<file path="src/rtl/instruction_memory_ctrl.sv">
`default_nettype none
// ============================================================================
// Module   : instruction_memory_ctrl
// Brief    : Synchronous-read program memory for the MIPS fetch stage. Byte
//            addresses are translated from BASE_ADDRESS into word indices, and
//            instructions return through a pipelined valid/ready port with a
//            latency of 1 (OUT_REG=0) or 2 (OUT_REG=1) cycles. Misaligned and
//            out-of-range fetches return a NOP with a fault code. A load port
//            writes a program into the array at run time.
// Revision : 1.0 - initial release
// ============================================================================
module instruction_memory_ctrl #(
  parameter int                    MEMORY_DEPTH = 64,
  parameter int                    DATA_WIDTH   = 32,
  parameter int                    ADDR_WIDTH   = 32,
  parameter logic [ADDR_WIDTH-1:0] BASE_ADDRESS = 32'h0040_0000,
  parameter int                    OUT_REG      = 1
) (
  input  logic                          clk,
  input  logic                          rst_n,
  // fetch port
  input  logic                          i_fetch_valid,
  output logic                          o_fetch_ready,
  input  logic [ADDR_WIDTH-1:0]         i_address,
  output logic                          o_instr_valid,
  output logic [DATA_WIDTH-1:0]         o_instruction,
  output logic [1:0]                    o_instr_fault,
  // load port
  input  logic                          i_load_en,
  input  logic                          i_load_valid,
  input  logic [DATA_WIDTH-1:0]         i_load_data,
  output logic                          o_load_busy,
  output logic [$clog2(MEMORY_DEPTH):0] o_load_words,
  output logic                          o_load_overflow
);

  localparam int IW = $clog2(MEMORY_DEPTH);
  localparam int LW = IW + 1;

  localparam logic [LW-1:0]         c_DEPTH_LW       = LW'(MEMORY_DEPTH);
  localparam logic [ADDR_WIDTH-1:0] c_DEPTH_AW       = ADDR_WIDTH'(MEMORY_DEPTH);
  localparam logic [1:0]            c_FAULT_OK       = 2'b00;
  localparam logic [1:0]            c_FAULT_MISALIGN = 2'b01;
  localparam logic [1:0]            c_FAULT_RANGE    = 2'b10;

  typedef enum logic [1:0] {
    ST_RUN   = 2'd0,
    ST_DRAIN = 2'd1,
    ST_LOAD  = 2'd2
  } state_t;

  // --------------------------------------------------------------------------
  // Declarations
  // --------------------------------------------------------------------------
  state_t                r_state;
  logic                  r_load_busy;
  logic [LW-1:0]         r_load_words;
  logic                  r_load_overflow;

  logic [DATA_WIDTH-1:0] r_rom [MEMORY_DEPTH];
  logic [DATA_WIDTH-1:0] r_rd_data;

  logic                  r_s1_valid;
  logic [1:0]            r_s1_fault;

  logic                  r_out_valid;
  logic [DATA_WIDTH-1:0] r_out_instr;
  logic [1:0]            r_out_fault;

  logic [ADDR_WIDTH-1:0] w_offset;
  logic [ADDR_WIDTH-1:0] w_word_off;
  logic                  w_misaligned;
  logic                  w_out_of_range;
  logic [IW-1:0]         w_index;
  logic [1:0]            w_fault;
  logic                  w_ready;
  logic                  w_accept;
  logic                  w_array_full;
  logic                  w_write;
  logic                  w_pipe_busy;
  logic [DATA_WIDTH-1:0] w_s1_instr;

  // --------------------------------------------------------------------------
  // Address decode: byte address -> word index plus fault classification.
  // Misalignment takes priority over out-of-range when both apply.
  // --------------------------------------------------------------------------
  assign w_offset       = i_address - BASE_ADDRESS;
  assign w_word_off     = w_offset >> 2;
  assign w_misaligned   = |i_address[1:0];
  assign w_out_of_range = (i_address < BASE_ADDRESS) || (w_word_off >= c_DEPTH_AW);
  assign w_index        = w_word_off[IW-1:0];
  assign w_fault        = w_misaligned   ? c_FAULT_MISALIGN :
                          w_out_of_range ? c_FAULT_RANGE    : c_FAULT_OK;

  // Fetches are refused as soon as a load is requested so the pipe can drain.
  assign w_ready      = (r_state == ST_RUN) && !i_load_en;
  assign w_accept     = i_fetch_valid && w_ready;

  assign w_array_full = (r_load_words == c_DEPTH_LW);
  assign w_write      = (r_state == ST_LOAD) && i_load_valid && !w_array_full;

  // --------------------------------------------------------------------------
  // Control FSM: RUN -> DRAIN (wait for in-flight fetches) -> LOAD, with the
  // load counter and sticky overflow flag kept alongside the state.
  // --------------------------------------------------------------------------
  always_ff @(posedge clk or negedge rst_n) begin
    if (!rst_n) begin
      r_state         <= ST_RUN;
      r_load_busy     <= 1'b0;
      r_load_words    <= '0;
      r_load_overflow <= 1'b0;
    end else begin
      case (r_state)
        ST_RUN: begin
          if (i_load_en) begin
            r_state <= ST_DRAIN;
          end
        end
        ST_DRAIN: begin
          if (!i_load_en) begin
            r_state <= ST_RUN;
          end else if (!w_pipe_busy) begin
            r_state         <= ST_LOAD;
            r_load_busy     <= 1'b1;
            r_load_words    <= '0;
            r_load_overflow <= 1'b0;
          end
        end
        ST_LOAD: begin
          if (i_load_valid) begin
            if (w_array_full) begin
              r_load_overflow <= 1'b1;
            end else begin
              r_load_words <= r_load_words + LW'(1);
            end
          end
          if (!i_load_en) begin
            r_state     <= ST_RUN;
            r_load_busy <= 1'b0;
          end
        end
        default: begin
          r_state     <= ST_RUN;
          r_load_busy <= 1'b0;
        end
      endcase
    end
  end

  // --------------------------------------------------------------------------
  // Storage array: load-port writes and synchronous fetch read. Not reset, so
  // a program survives a reset of the controller.
  // --------------------------------------------------------------------------
  always_ff @(posedge clk) begin
    if (w_write) begin
      r_rom[r_load_words[IW-1:0]] <= i_load_data;
    end
    if (w_accept) begin
      r_rd_data <= r_rom[w_index];
    end
  end

  // First pipeline stage: request valid and fault code alongside the read.
  always_ff @(posedge clk or negedge rst_n) begin
    if (!rst_n) begin
      r_s1_valid <= 1'b0;
      r_s1_fault <= c_FAULT_OK;
    end else begin
      r_s1_valid <= w_accept;
      if (w_accept) begin
        r_s1_fault <= w_fault;
      end
    end
  end

  // A faulting fetch returns an all-zero word (sll $0,$0,0 = NOP).
  assign w_s1_instr = (r_s1_fault == c_FAULT_OK) ? r_rd_data : '0;

  // --------------------------------------------------------------------------
  // Output stage(s). The visible outputs only update on a valid result so
  // Instruction and instr_fault hold between strobes.
  // --------------------------------------------------------------------------
  if (OUT_REG != 0) begin : g_out_reg
    logic                  r_s2_valid;
    logic [DATA_WIDTH-1:0] r_s2_instr;
    logic [1:0]            r_s2_fault;

    // Extra register stage between the array read and the port.
    always_ff @(posedge clk or negedge rst_n) begin
      if (!rst_n) begin
        r_s2_valid <= 1'b0;
        r_s2_instr <= '0;
        r_s2_fault <= c_FAULT_OK;
      end else begin
        r_s2_valid <= r_s1_valid;
        if (r_s1_valid) begin
          r_s2_instr <= w_s1_instr;
          r_s2_fault <= r_s1_fault;
        end
      end
    end

    // Port register fed from the extra stage.
    always_ff @(posedge clk or negedge rst_n) begin
      if (!rst_n) begin
        r_out_valid <= 1'b0;
        r_out_instr <= '0;
        r_out_fault <= c_FAULT_OK;
      end else begin
        r_out_valid <= r_s2_valid;
        if (r_s2_valid) begin
          r_out_instr <= r_s2_instr;
          r_out_fault <= r_s2_fault;
        end
      end
    end

    assign w_pipe_busy = r_s1_valid | r_s2_valid;
  end else begin : g_no_out_reg
    // Port register fed directly from the read stage.
    always_ff @(posedge clk or negedge rst_n) begin
      if (!rst_n) begin
        r_out_valid <= 1'b0;
        r_out_instr <= '0;
        r_out_fault <= c_FAULT_OK;
      end else begin
        r_out_valid <= r_s1_valid;
        if (r_s1_valid) begin
          r_out_instr <= w_s1_instr;
          r_out_fault <= r_s1_fault;
        end
      end
    end

    assign w_pipe_busy = r_s1_valid;
  end

  // --------------------------------------------------------------------------
  // Port mapping
  // --------------------------------------------------------------------------
  assign o_fetch_ready   = w_ready;
  assign o_instr_valid   = r_out_valid;
  assign o_instruction   = r_out_instr;
  assign o_instr_fault   = r_out_fault;
  assign o_load_busy     = r_load_busy;
  assign o_load_words    = r_load_words;
  assign o_load_overflow = r_load_overflow;

endmodule

`default_nettype wire

</file>
<file path="config.mk">
export PLATFORM = asap7
export DESIGN_NAME = instruction_memory_ctrl
export DESIGN_NICKNAME = d
export VERILOG_FILES = /design/src/rtl/instruction_memory_ctrl.sv
export SDC_FILE = /design/constraint.sdc
export NUM_CORES = 2
export LEC_CHECK = 0
export ABC_CLOCK_PERIOD_IN_PS = 600
export BUFFER_PORTS_ARGS = -buffer_cell BUFx2_ASAP7_75t_R
export CELL_PAD_IN_SITES_DETAIL_PLACEMENT = 1
export CELL_PAD_IN_SITES_GLOBAL_PLACEMENT = 2
export CORE_MARGIN = 1
export CORE_UTILIZATION = 40
export CORNER = WC
export DETAILED_ROUTE_END_ITERATION = 8
export PLACE_DENSITY_LB_ADDON = 0.1
export SYNTH_ARGS = -nofsm -noshare
export SYNTH_HDL_FRONTEND = slang
export SYNTH_SLANG_ARGS = --single-unit
</file>
<file path="constraint.sdc">
# times in ps, capacitances in fF
create_clock -name clk -period 600 [get_ports clk]
set_input_delay 120 -clock clk [delete_from_list [all_inputs] [get_ports clk]]
set_output_delay 120 -clock clk [all_outputs]
set_load 2 [all_outputs]
</file>
<file path="asap7_excerpts/config.mk">
# From asap7/config.mk (excerpt)
# A value set with ?= is a default, which the design's own settings replace.
export DONT_USE_CELLS          = *x1p*_ASAP7* *xp*_ASAP7*
export DONT_USE_CELLS          += SDF* ICG*
export MIN_ROUTING_LAYER       ?= M2
export MIN_CLK_ROUTING_LAYER   ?= M4
export MAX_ROUTING_LAYER       ?= M7
</file>
<file path="asap7_excerpts/tech.lef">
# From asap7/lef/asap7_tech_1x_201209.lef (excerpt)
LAYER M1
  TYPE ROUTING ;
  DIRECTION VERTICAL ;
  PITCH 0.036 ;
  WIDTH 0.018 ;
END M1
LAYER M2
  TYPE ROUTING ;
  DIRECTION HORIZONTAL ;
  WIDTH 0.018 ;
  PITCH 0.045 0.036 ;
END M2
LAYER M3
  TYPE ROUTING ;
  DIRECTION VERTICAL ;
  PITCH 0.036 ;
  WIDTH 0.018 ;
END M3
LAYER M4
  TYPE ROUTING ;
  DIRECTION HORIZONTAL ;
  PITCH 0.048 ;
  WIDTH 0.024 ;
END M4
LAYER M5
  TYPE ROUTING ;
  DIRECTION VERTICAL ;
  PITCH 0.048 ;
  WIDTH 0.024 ;
END M5
LAYER M6
  TYPE ROUTING ;
  DIRECTION HORIZONTAL ;
  PITCH 0.064 ;
  WIDTH 0.032 ;
END M6
LAYER M7
  TYPE ROUTING ;
  DIRECTION VERTICAL ;
  PITCH 0.064 ;
  WIDTH 0.032 ;
  TYPE ROUTING ;
  DIRECTION VERTICAL ;
END M7
# From asap7/lef/asap7sc7p5t_28_R_1x_220121a.lef (excerpt)
SITE asap7sc7p5t
  CLASS CORE ;
  SIZE 0.054 BY 0.270 ;
END asap7sc7p5t
</file>
<file path="asap7_excerpts/setRC.tcl">
# From asap7/setRC.tcl (excerpt)
# Resistance in kohm and capacitance in fF, per um of wire. Final timing uses extracted values instead.
set_layer_rc -layer M2 -resistance 4.62311E-02 -capacitance 1.84542E-01
set_layer_rc -layer M3 -resistance 3.63251E-02 -capacitance 1.53955E-01
set_layer_rc -layer M4 -resistance 2.03083E-02 -capacitance 1.89434E-01
set_layer_rc -layer M5 -resistance 1.93005E-02 -capacitance 1.71593E-01
set_layer_rc -layer M6 -resistance 1.18619E-02 -capacitance 1.76146E-01
set_layer_rc -layer M7 -resistance 1.25311E-02 -capacitance 1.47030E-01
set_wire_rc -signal -resistance 3.23151E-02 -capacitance 1.73323E-01
set_wire_rc -clock -resistance 5.13971E-02 -capacitance 1.44549E-01
</file>
<file path="asap7_excerpts/cells.lib">
/* Parts of the Liberty data used for synthesis and timing (excerpt, values as in the source).
   Cells: for some kinds of gate, the type with the most instances after synthesis. It also covers
   part of the worst setup path after layout. Delay tables are given for some arcs of that path. The
   other tables are samples, cut to their first index points. Units and nominal conditions, the same
   in each file, are given once. Other cells, attributes and tables are omitted. */
/* asap7/lib/NLDM/asap7sc7p5t_AO_RVT_SS_nldm_211120.lib.gz */
library (asap7sc7p5t_AO_RVT_SS_nldm_211120) {
  delay_model : table_lookup;
  capacitive_load_unit (1,ff);
  leakage_power_unit : "1pW";
  time_unit : "1ps";
  voltage_unit : "1V";
  nom_temperature : 100;
  nom_voltage : 0.63;
  operating_conditions (PVT_0P63V_100C) {
    process : 1;
    temperature : 100;
    voltage : 0.63;
  }
  cell (AO21x1_ASAP7_75t_R) {
    area : 0.08748;
    leakage_power () {
      value : 1595.57;
    }
    pin (Y) {
      direction : output;
      function : "(A1 * A2) + (B)";
    }
    pin (A1) {
      direction : input;
      capacitance : 0.514506;
    }
    pin (A2) {
      direction : input;
      capacitance : 0.528252;
    }
    pin (B) {
      direction : input;
      capacitance : 0.529141;
    }
  }
}
/* asap7/lib/NLDM/asap7sc7p5t_INVBUF_RVT_SS_nldm_220122.lib.gz */
library (asap7sc7p5t_INVBUF_RVT_SS_nldm_211120) {
  lu_table_template (delay_template_7x7_x1) {
    variable_1 : input_net_transition;
    variable_2 : total_output_net_capacitance;
  }
  cell (BUFx5_ASAP7_75t_R) {
    area : 0.11664;
    pin (Y) {
      direction : output;
      function : "A";
      timing () {
        related_pin : "A";
        timing_sense : positive_unate;
        timing_type : combinational;
        cell_rise (delay_template_7x7_x1) {
          index_1 ("5, 10, 20, 40, 80, 160, 320");
          index_2 ("2.88, 5.76, 11.52, 23.04, 46.08, 92.16, 184.32");
          values ( \
            "28.4303, 33.251, 41.5896, 56.9853, 86.9638, 146.512, 265.344", \
            "30.1828, 34.9991, 43.3226, 58.7271, 88.7125, 148.28, 267.096", \
            "34.0403, 38.8452, 46.9671, 62.3633, 92.3516, 151.897, 270.726", \
            "41.3653, 46.1307, 54.3729, 69.5564, 99.6593, 159.125, 277.988", \
            "53.5547, 58.4828, 66.8508, 82.1981, 112.096, 171.504, 290.348", \
            "70.3586, 75.7065, 84.4135, 99.8449, 129.812, 189.369, 308.003", \
            "92.9818, 99.1185, 108.501, 124.484, 154.519, 213.86, 332.492" \
          );
        }
      }
    }
    pin (A) {
      direction : input;
      capacitance : 0.587514;
    }
  }
}
/* asap7/lib/NLDM/asap7sc7p5t_SEQ_RVT_SS_nldm_220123.lib */
library (asap7sc7p5t_SEQ_RVT_SS_nldm_220123) {
  power_lut_template (passive_power_template_7x1) {
    variable_1 : input_transition_time;
  }
  cell (DFFHQNx1_ASAP7_75t_R) {
    area : 0.2916;
    leakage_power () {
      value : 3148.24;
    }
    pin (QN) {
      direction : output;
      function : "IQN";
    }
    pin (CLK) {
      direction : input;
      capacitance : 0.446638;
      internal_power () {
        when : "(!D * !QN)";
        fall_power (passive_power_template_7x1) {
          index_1 ("5, 10");
          values ( \
            "0.451302, 0.449199" \
          );
        }
      }
    }
    pin (D) {
      direction : input;
      capacitance : 0.524726;
    }
    ff (IQN,IQNN) {
      clocked_on : "CLK";
      next_state : "!D";
    }
  }
}
/* asap7/lib/NLDM/asap7sc7p5t_SIMPLE_RVT_SS_nldm_211120.lib.gz */
library (asap7sc7p5t_SIMPLE_RVT_SS_nldm_211120) {
  lu_table_template (delay_template_7x7_x1) {
    variable_1 : input_net_transition;
    variable_2 : total_output_net_capacitance;
  }
  cell (AND3x1_ASAP7_75t_R) {
    area : 0.08748;
    pin (Y) {
      direction : output;
      function : "(A * B * C)";
      timing () {
        related_pin : "A";
        timing_sense : positive_unate;
        timing_type : combinational;
        cell_rise (delay_template_7x7_x1) {
          index_1 ("5, 10, 20, 40, 80, 160, 320");
          index_2 ("0.72, 1.44, 2.88, 5.76, 11.52, 23.04, 46.08");
          values ( \
            "32.363, 38.2503, 48.4639, 67.4339, 104.471, 178.087, 325.214", \
            "33.5846, 39.4372, 49.68, 68.6199, 105.639, 179.299, 326.463", \
            "36.3848, 42.2546, 52.4902, 71.4648, 108.483, 182.143, 329.266", \
            "42.2451, 48.0964, 58.3239, 77.2968, 114.34, 188.013, 335.146", \
            "51.2541, 57.2655, 67.7861, 86.8712, 123.962, 197.656, 344.785", \
            "64.2065, 70.3738, 81.1003, 100.238, 137.65, 211.459, 358.514", \
            "83.2078, 89.9313, 100.73, 120.083, 157.588, 231.931, 379.383" \
          );
        }
      }
    }
    pin (A) {
      direction : input;
      capacitance : 0.548668;
    }
    pin (B) {
      direction : input;
      capacitance : 0.511133;
    }
    pin (C) {
      direction : input;
      capacitance : 0.510343;
    }
  }
  cell (NAND2x1_ASAP7_75t_R) {
    area : 0.08748;
    leakage_power () {
      value : 1019.9;
    }
    pin (Y) {
      direction : output;
      function : "(!A) + (!B)";
    }
    pin (A) {
      direction : input;
      capacitance : 0.924899;
    }
    pin (B) {
      direction : input;
      capacitance : 0.924444;
    }
  }
  cell (NOR2x1_ASAP7_75t_R) {
    area : 0.08748;
    leakage_power () {
      value : 1352.53;
    }
    pin (Y) {
      direction : output;
      function : "(!A * !B)";
    }
    pin (A) {
      direction : input;
      capacitance : 0.940205;
    }
    pin (B) {
      direction : input;
      capacitance : 0.955654;
    }
  }
}
</file>
## The excerpt's cells in the synthesized netlist

Instances and area:

| cell | count | area (µm²) |
|---|---|---|
| AO21x1 | 2151 | 188.169 |
| DFFHQNx1 | 2080 | 606.528 |
| NOR2x1 | 1835 | 160.526 |
| NAND2x1 | 1081 | 94.566 |
| AND3x1 | 75 | 6.561 |
| other types (30) | 4207 | 389.053 |
| total | 11429 | 1445.403 |

## Cell delays on the worst setup path of the routed design

With extracted wires. A load is pins plus wire; the timer also models wire resistance, so a delay can differ from the table's value at that load.

| launch | value |
|---|---|
| path kind | register to register |
| clock arrival at the launching flip-flop | 163.1 ps |

Arcs:

| cell | arc | transitions | wire delay to the input (ps) | input transition (ps) | load capacitance (fF) | cell delay (ps) |
|---|---|---|---|---|---|---|
| DFFASRHQNx1 | CLK to QN | rise to fall | 0.0 | 21.6 | 1.27 | 93.6 |
| INVx1 | A to Y | fall to rise | 0.1 | 42.0 | 3.26 | 39.8 |
| AND3x1 | A to Y | rise to rise | 0.4 | 55.8 | 6.50 | 84.8 |
| AND4x1 | D to Y | rise to rise | 1.9 | 104.7 | 3.04 | 76.7 |
| BUFx5 | A to Y | rise to rise | 0.3 | 56.6 | 35.93 | 71.4 |
| NAND2x1 | B to Y | rise to fall | 33.0 | 159.1 | 1.30 | 36.0 |
| BUFx2 | A to Y | fall to fall | 0.1 | 45.3 | 16.82 | 78.3 |
| OA21x2 | A2 to Y | fall to fall | 6.1 | 99.9 | 0.57 | 56.9 |

| end of the path | value |
|---|---|
| arrival time | 742.6 ps |
| required time | 749.1 ps |
| setup slack | 6.6 ps |

==> metrics.md <==
| Metric | Value |
|---|---|
| Syn Inst Count | `11400` |
| DP Wirelength | `29000 microns` |
| Remaining antenna violation count | `0` |
| Clock-pin slew on the worst setup and hold paths | `22 ps` |
| Slowest CP cell | `DFFASRHQNx1` |
| Post-synthesis sequential area ratio | `44.2%` |
| Wl on M2 | `18800 microns` |
| Core Area | `0.00360 sq mm` |
| Vias in the first global route | `90900` |
| Critical path class | `reg -> reg` |
| Max rail drop VDD | `2580 uV` |
| Vias per cell | `8.42` |
| First-pass detailed-route iteration total | `4` |
| Syn-to-layout area delta | `6.65%` |
| Hold Path End | `r_s1_fault[1]` |
| GR Overflow Total | `0` |
| CP Max Fanout | `40` |
| Synth Register Bits | `2164` |
| M3 wire len | `20800 microns` |
| Crit path launch type | `flip-flop` |
| Clock tree from TritonCTS | `built` |
| Final min period | `593 ps` |
| GRT Overall Usage | `13.0%` |
| Reg2Reg Setup Slack | `7 ps` |
| First-pass GRT wire length | `60600 microns` |
| Share of layout cells above drive strength 1 | `24.0%` |
| Worst slew pin tran | `274 ps` |
| FMAX | `1690 MHz` |
| Hold Path Cell Cnt | `4` |
| Hold_sp | `i_address[1]` |
| Fin util | `42.8%` |
| Number of slew-limit violations in the final report | `0` |
| Setup Skew | `15.3 ps` |
| FP Rows | `222` |
| Remaining DRCs | `0` |
| GPL Wtd Cong | `0.587` |
| Starting Density | `40.2%` |
| Commonest non-fill, non-tap cell in the layout | `AO21x1` |
| Outcome | `finished clean` |
| Die ar. | `0.00386 sq mm` |
| Cts bufs inserted | `139` |
| RR Endpoint | `r_rom[36][11]` |
| Critical path, cell by cell | `INVx1 > AND3x1 > AND4x1 > BUFx5 > NAND2x1 > BUFx2 > OA21x2` |
| Slowest stage delay, CP | `94 ps` |
| Largest net degree at the start of global routing | `48` |
| Port bufs | `113` |
| Clk buf depth | `4` |
| Most frequent cells in the layout | `AO21x1, DFFHQNx1, NOR2x1, NAND2x1, OA211x2` |
| Diode count | `0` |
| HP Class | `in -> reg` |
| Most used DFF post-synth | `DFFHQNx1` |
| Die height | `62.1 microns` |
| Initial DRC Count | `2404` |
| Crit path capture type | `flip-flop` |
| Clk sinks | `2164` |
| DR vias | `103000` |
| R2R cell count | `7` |
| Crit path DAT | `743 ps` |
| Fin Hold WS | `26.5 ps` |
| Reg2Reg Launch Point | `r_state[1]` |
| Fin crit share | `98.9%` |
| Placed Cells | `11900` |
| Synth Cell Area | `0.00145 sq mm` |
| Max-slew headroom | `14.3%` |
| Final setup viols | `0` |
| Routed length per placed instance | `3.55 microns` |
| Leakage power | `19.4 uW` |
| Total Wirelength | `43200 microns` |
| NumNets Final | `11500` |
| Die width | `62.1 microns` |
| WP data required | `749 ps` |
| Finished Layout Cells | `12200` |
| WL M4 | `3070 microns` |
| Clock Latency Late Sink | `167 ps` |
| Final hold vios | `0` |
| Power per cell area | `5880 mW/mm^2` |
| RSZ-0062 raised after global routing | `true` |
| Post-Syn Area per Cell | `0.126 sq um` |
| Max_cap viols | `0` |
| Yosys Warn Count | `1` |
| Fraction of registers with async set/reset | `3.88%` |
| Root buf cell | `BUFx16f` |
| H-tree depth | `4` |
| Synth cell types | `35` |
| Num ports | `114` |
-- state kept, by name, summed over array words and instances, names as in the netlist --
name	cells
g_out_reg.r_s2_instr	32
o_instr_fault	2
o_load_overflow	1
o_load_words	7
r_state	2
o_instr_valid	1
g_out_reg.r_s2_fault	2
r_s1_fault	2
o_load_busy	1
r_rom	2048
g_out_reg.r_s2_valid	1
o_instruction	32
r_rd_data	32
r_s1_valid	1
-- metrics by stage --
stage	TNS, ps	power, uW	worst slack, ps	cell area [sq um]
after global routing	-9.68	9280	-4.46	1540
after detailed placement	-1737	5850	-70.0	1470
after global placement	-1700	5830	-68.0	1470
after floorplan	0	5560	56.8	1450
after CTS	0	9090	10.4	1540
final	0	9060	6.55	1540
-- worst max path at each step --
stage	cells past startpoint	to	from	slack, ps
after detailed placement	9	r_rd_data[17]	i_address[2]	-70
after floorplan	12	r_rd_data[27]	i_address[2]	57
final	7	r_rom[36][11]	r_state[1]	7
after CTS	4	o_load_words[3]	o_load_words[3]	10
after global routing	8	r_rom[15][29]	r_state[0]	-4
after global placement	9	r_rd_data[17]	i_address[2]	-68
-- worst max-delay path: cells and delay by family (launching register included) --
kind / cells / cell delay, ps
compound gates: 1 / 57
buf+inv: 3 / 190
flops: 1 / 94
simple gates: 3 / 197
-- per-layer routing --
metal,share of wire [%],global-route usage (%)
M2,44,32.7
M5,1.2,1.16
M6,0,0
M4,7.1,2.28
M3,48,27.0
M7,0,0
-- cell usage after synthesis (15+ instances only) --
library cell  number  area (sq um)
AND2x2           153          13.4
AND3x1            75          6.56
AO21x1          2151           188
AO33x2            36          5.25
AOI211x1          16          2.80
AOI21x1           49          5.72
BUFx12f           15          3.94
BUFx2            946          69.0
BUFx3            109          9.54
BUFx4f            26          3.03
BUFx6f            17          2.48
DFFASRHQNx1       84          31.8
DFFHQNx1        2080           607
INVx1            874          38.2
NAND2x1         1081          94.6
NOR2x1          1835           161
OA211x2          923           108
OA21x2           415          42.4
OA33x2            15          2.19
OAI22x1           33          4.81
OR2x2             86          7.52
OR3x1            236          20.6
OR4x1            114          11.6
OR5x1             18          2.10
-- cells by family (layout without fill, tap and decap cells) --
logic type | count (synthesis) | count (layout) | share of synthesized area (%)
other cells | 1 | 84 | 0.00303
xor+xnor | 3 | 3 | 0.0333
compound gates | 3647 | 3647 | 24.9
flops | 2164 | 2164 | 44.2
buf+inv | 1994 | 1990 | 8.77
simple gates | 3620 | 3620 | 22.1
-- power breakdown --
| part | switching [uW] | internal (uW) |
|---|---|---|
| registers | 271 | 4020 |
| logic | 678 | 760 |
| clock network | 1270 | 2050 |
-- cell type report --
cell class                 instances  area, sq um
fill                           21500         2060
tie                               84         3.67
timing repair buffer             874         87.9
clock buffer                     209         69.8
tap                              668         19.5
clock inverter                    29         3.25
multi-input combinational       7270          680
inverter                         878         38.7
sequential                      2164          638
-- repair_timing --
item	in CTS	in global routing
resized for setup	1	1
setup endpoints to repair	11	17
hold buffers	13	0
setup buffers	0	1
endpoints found under the hold margin	80	0
No activity file was read; power rests on OpenSTA's default activity.
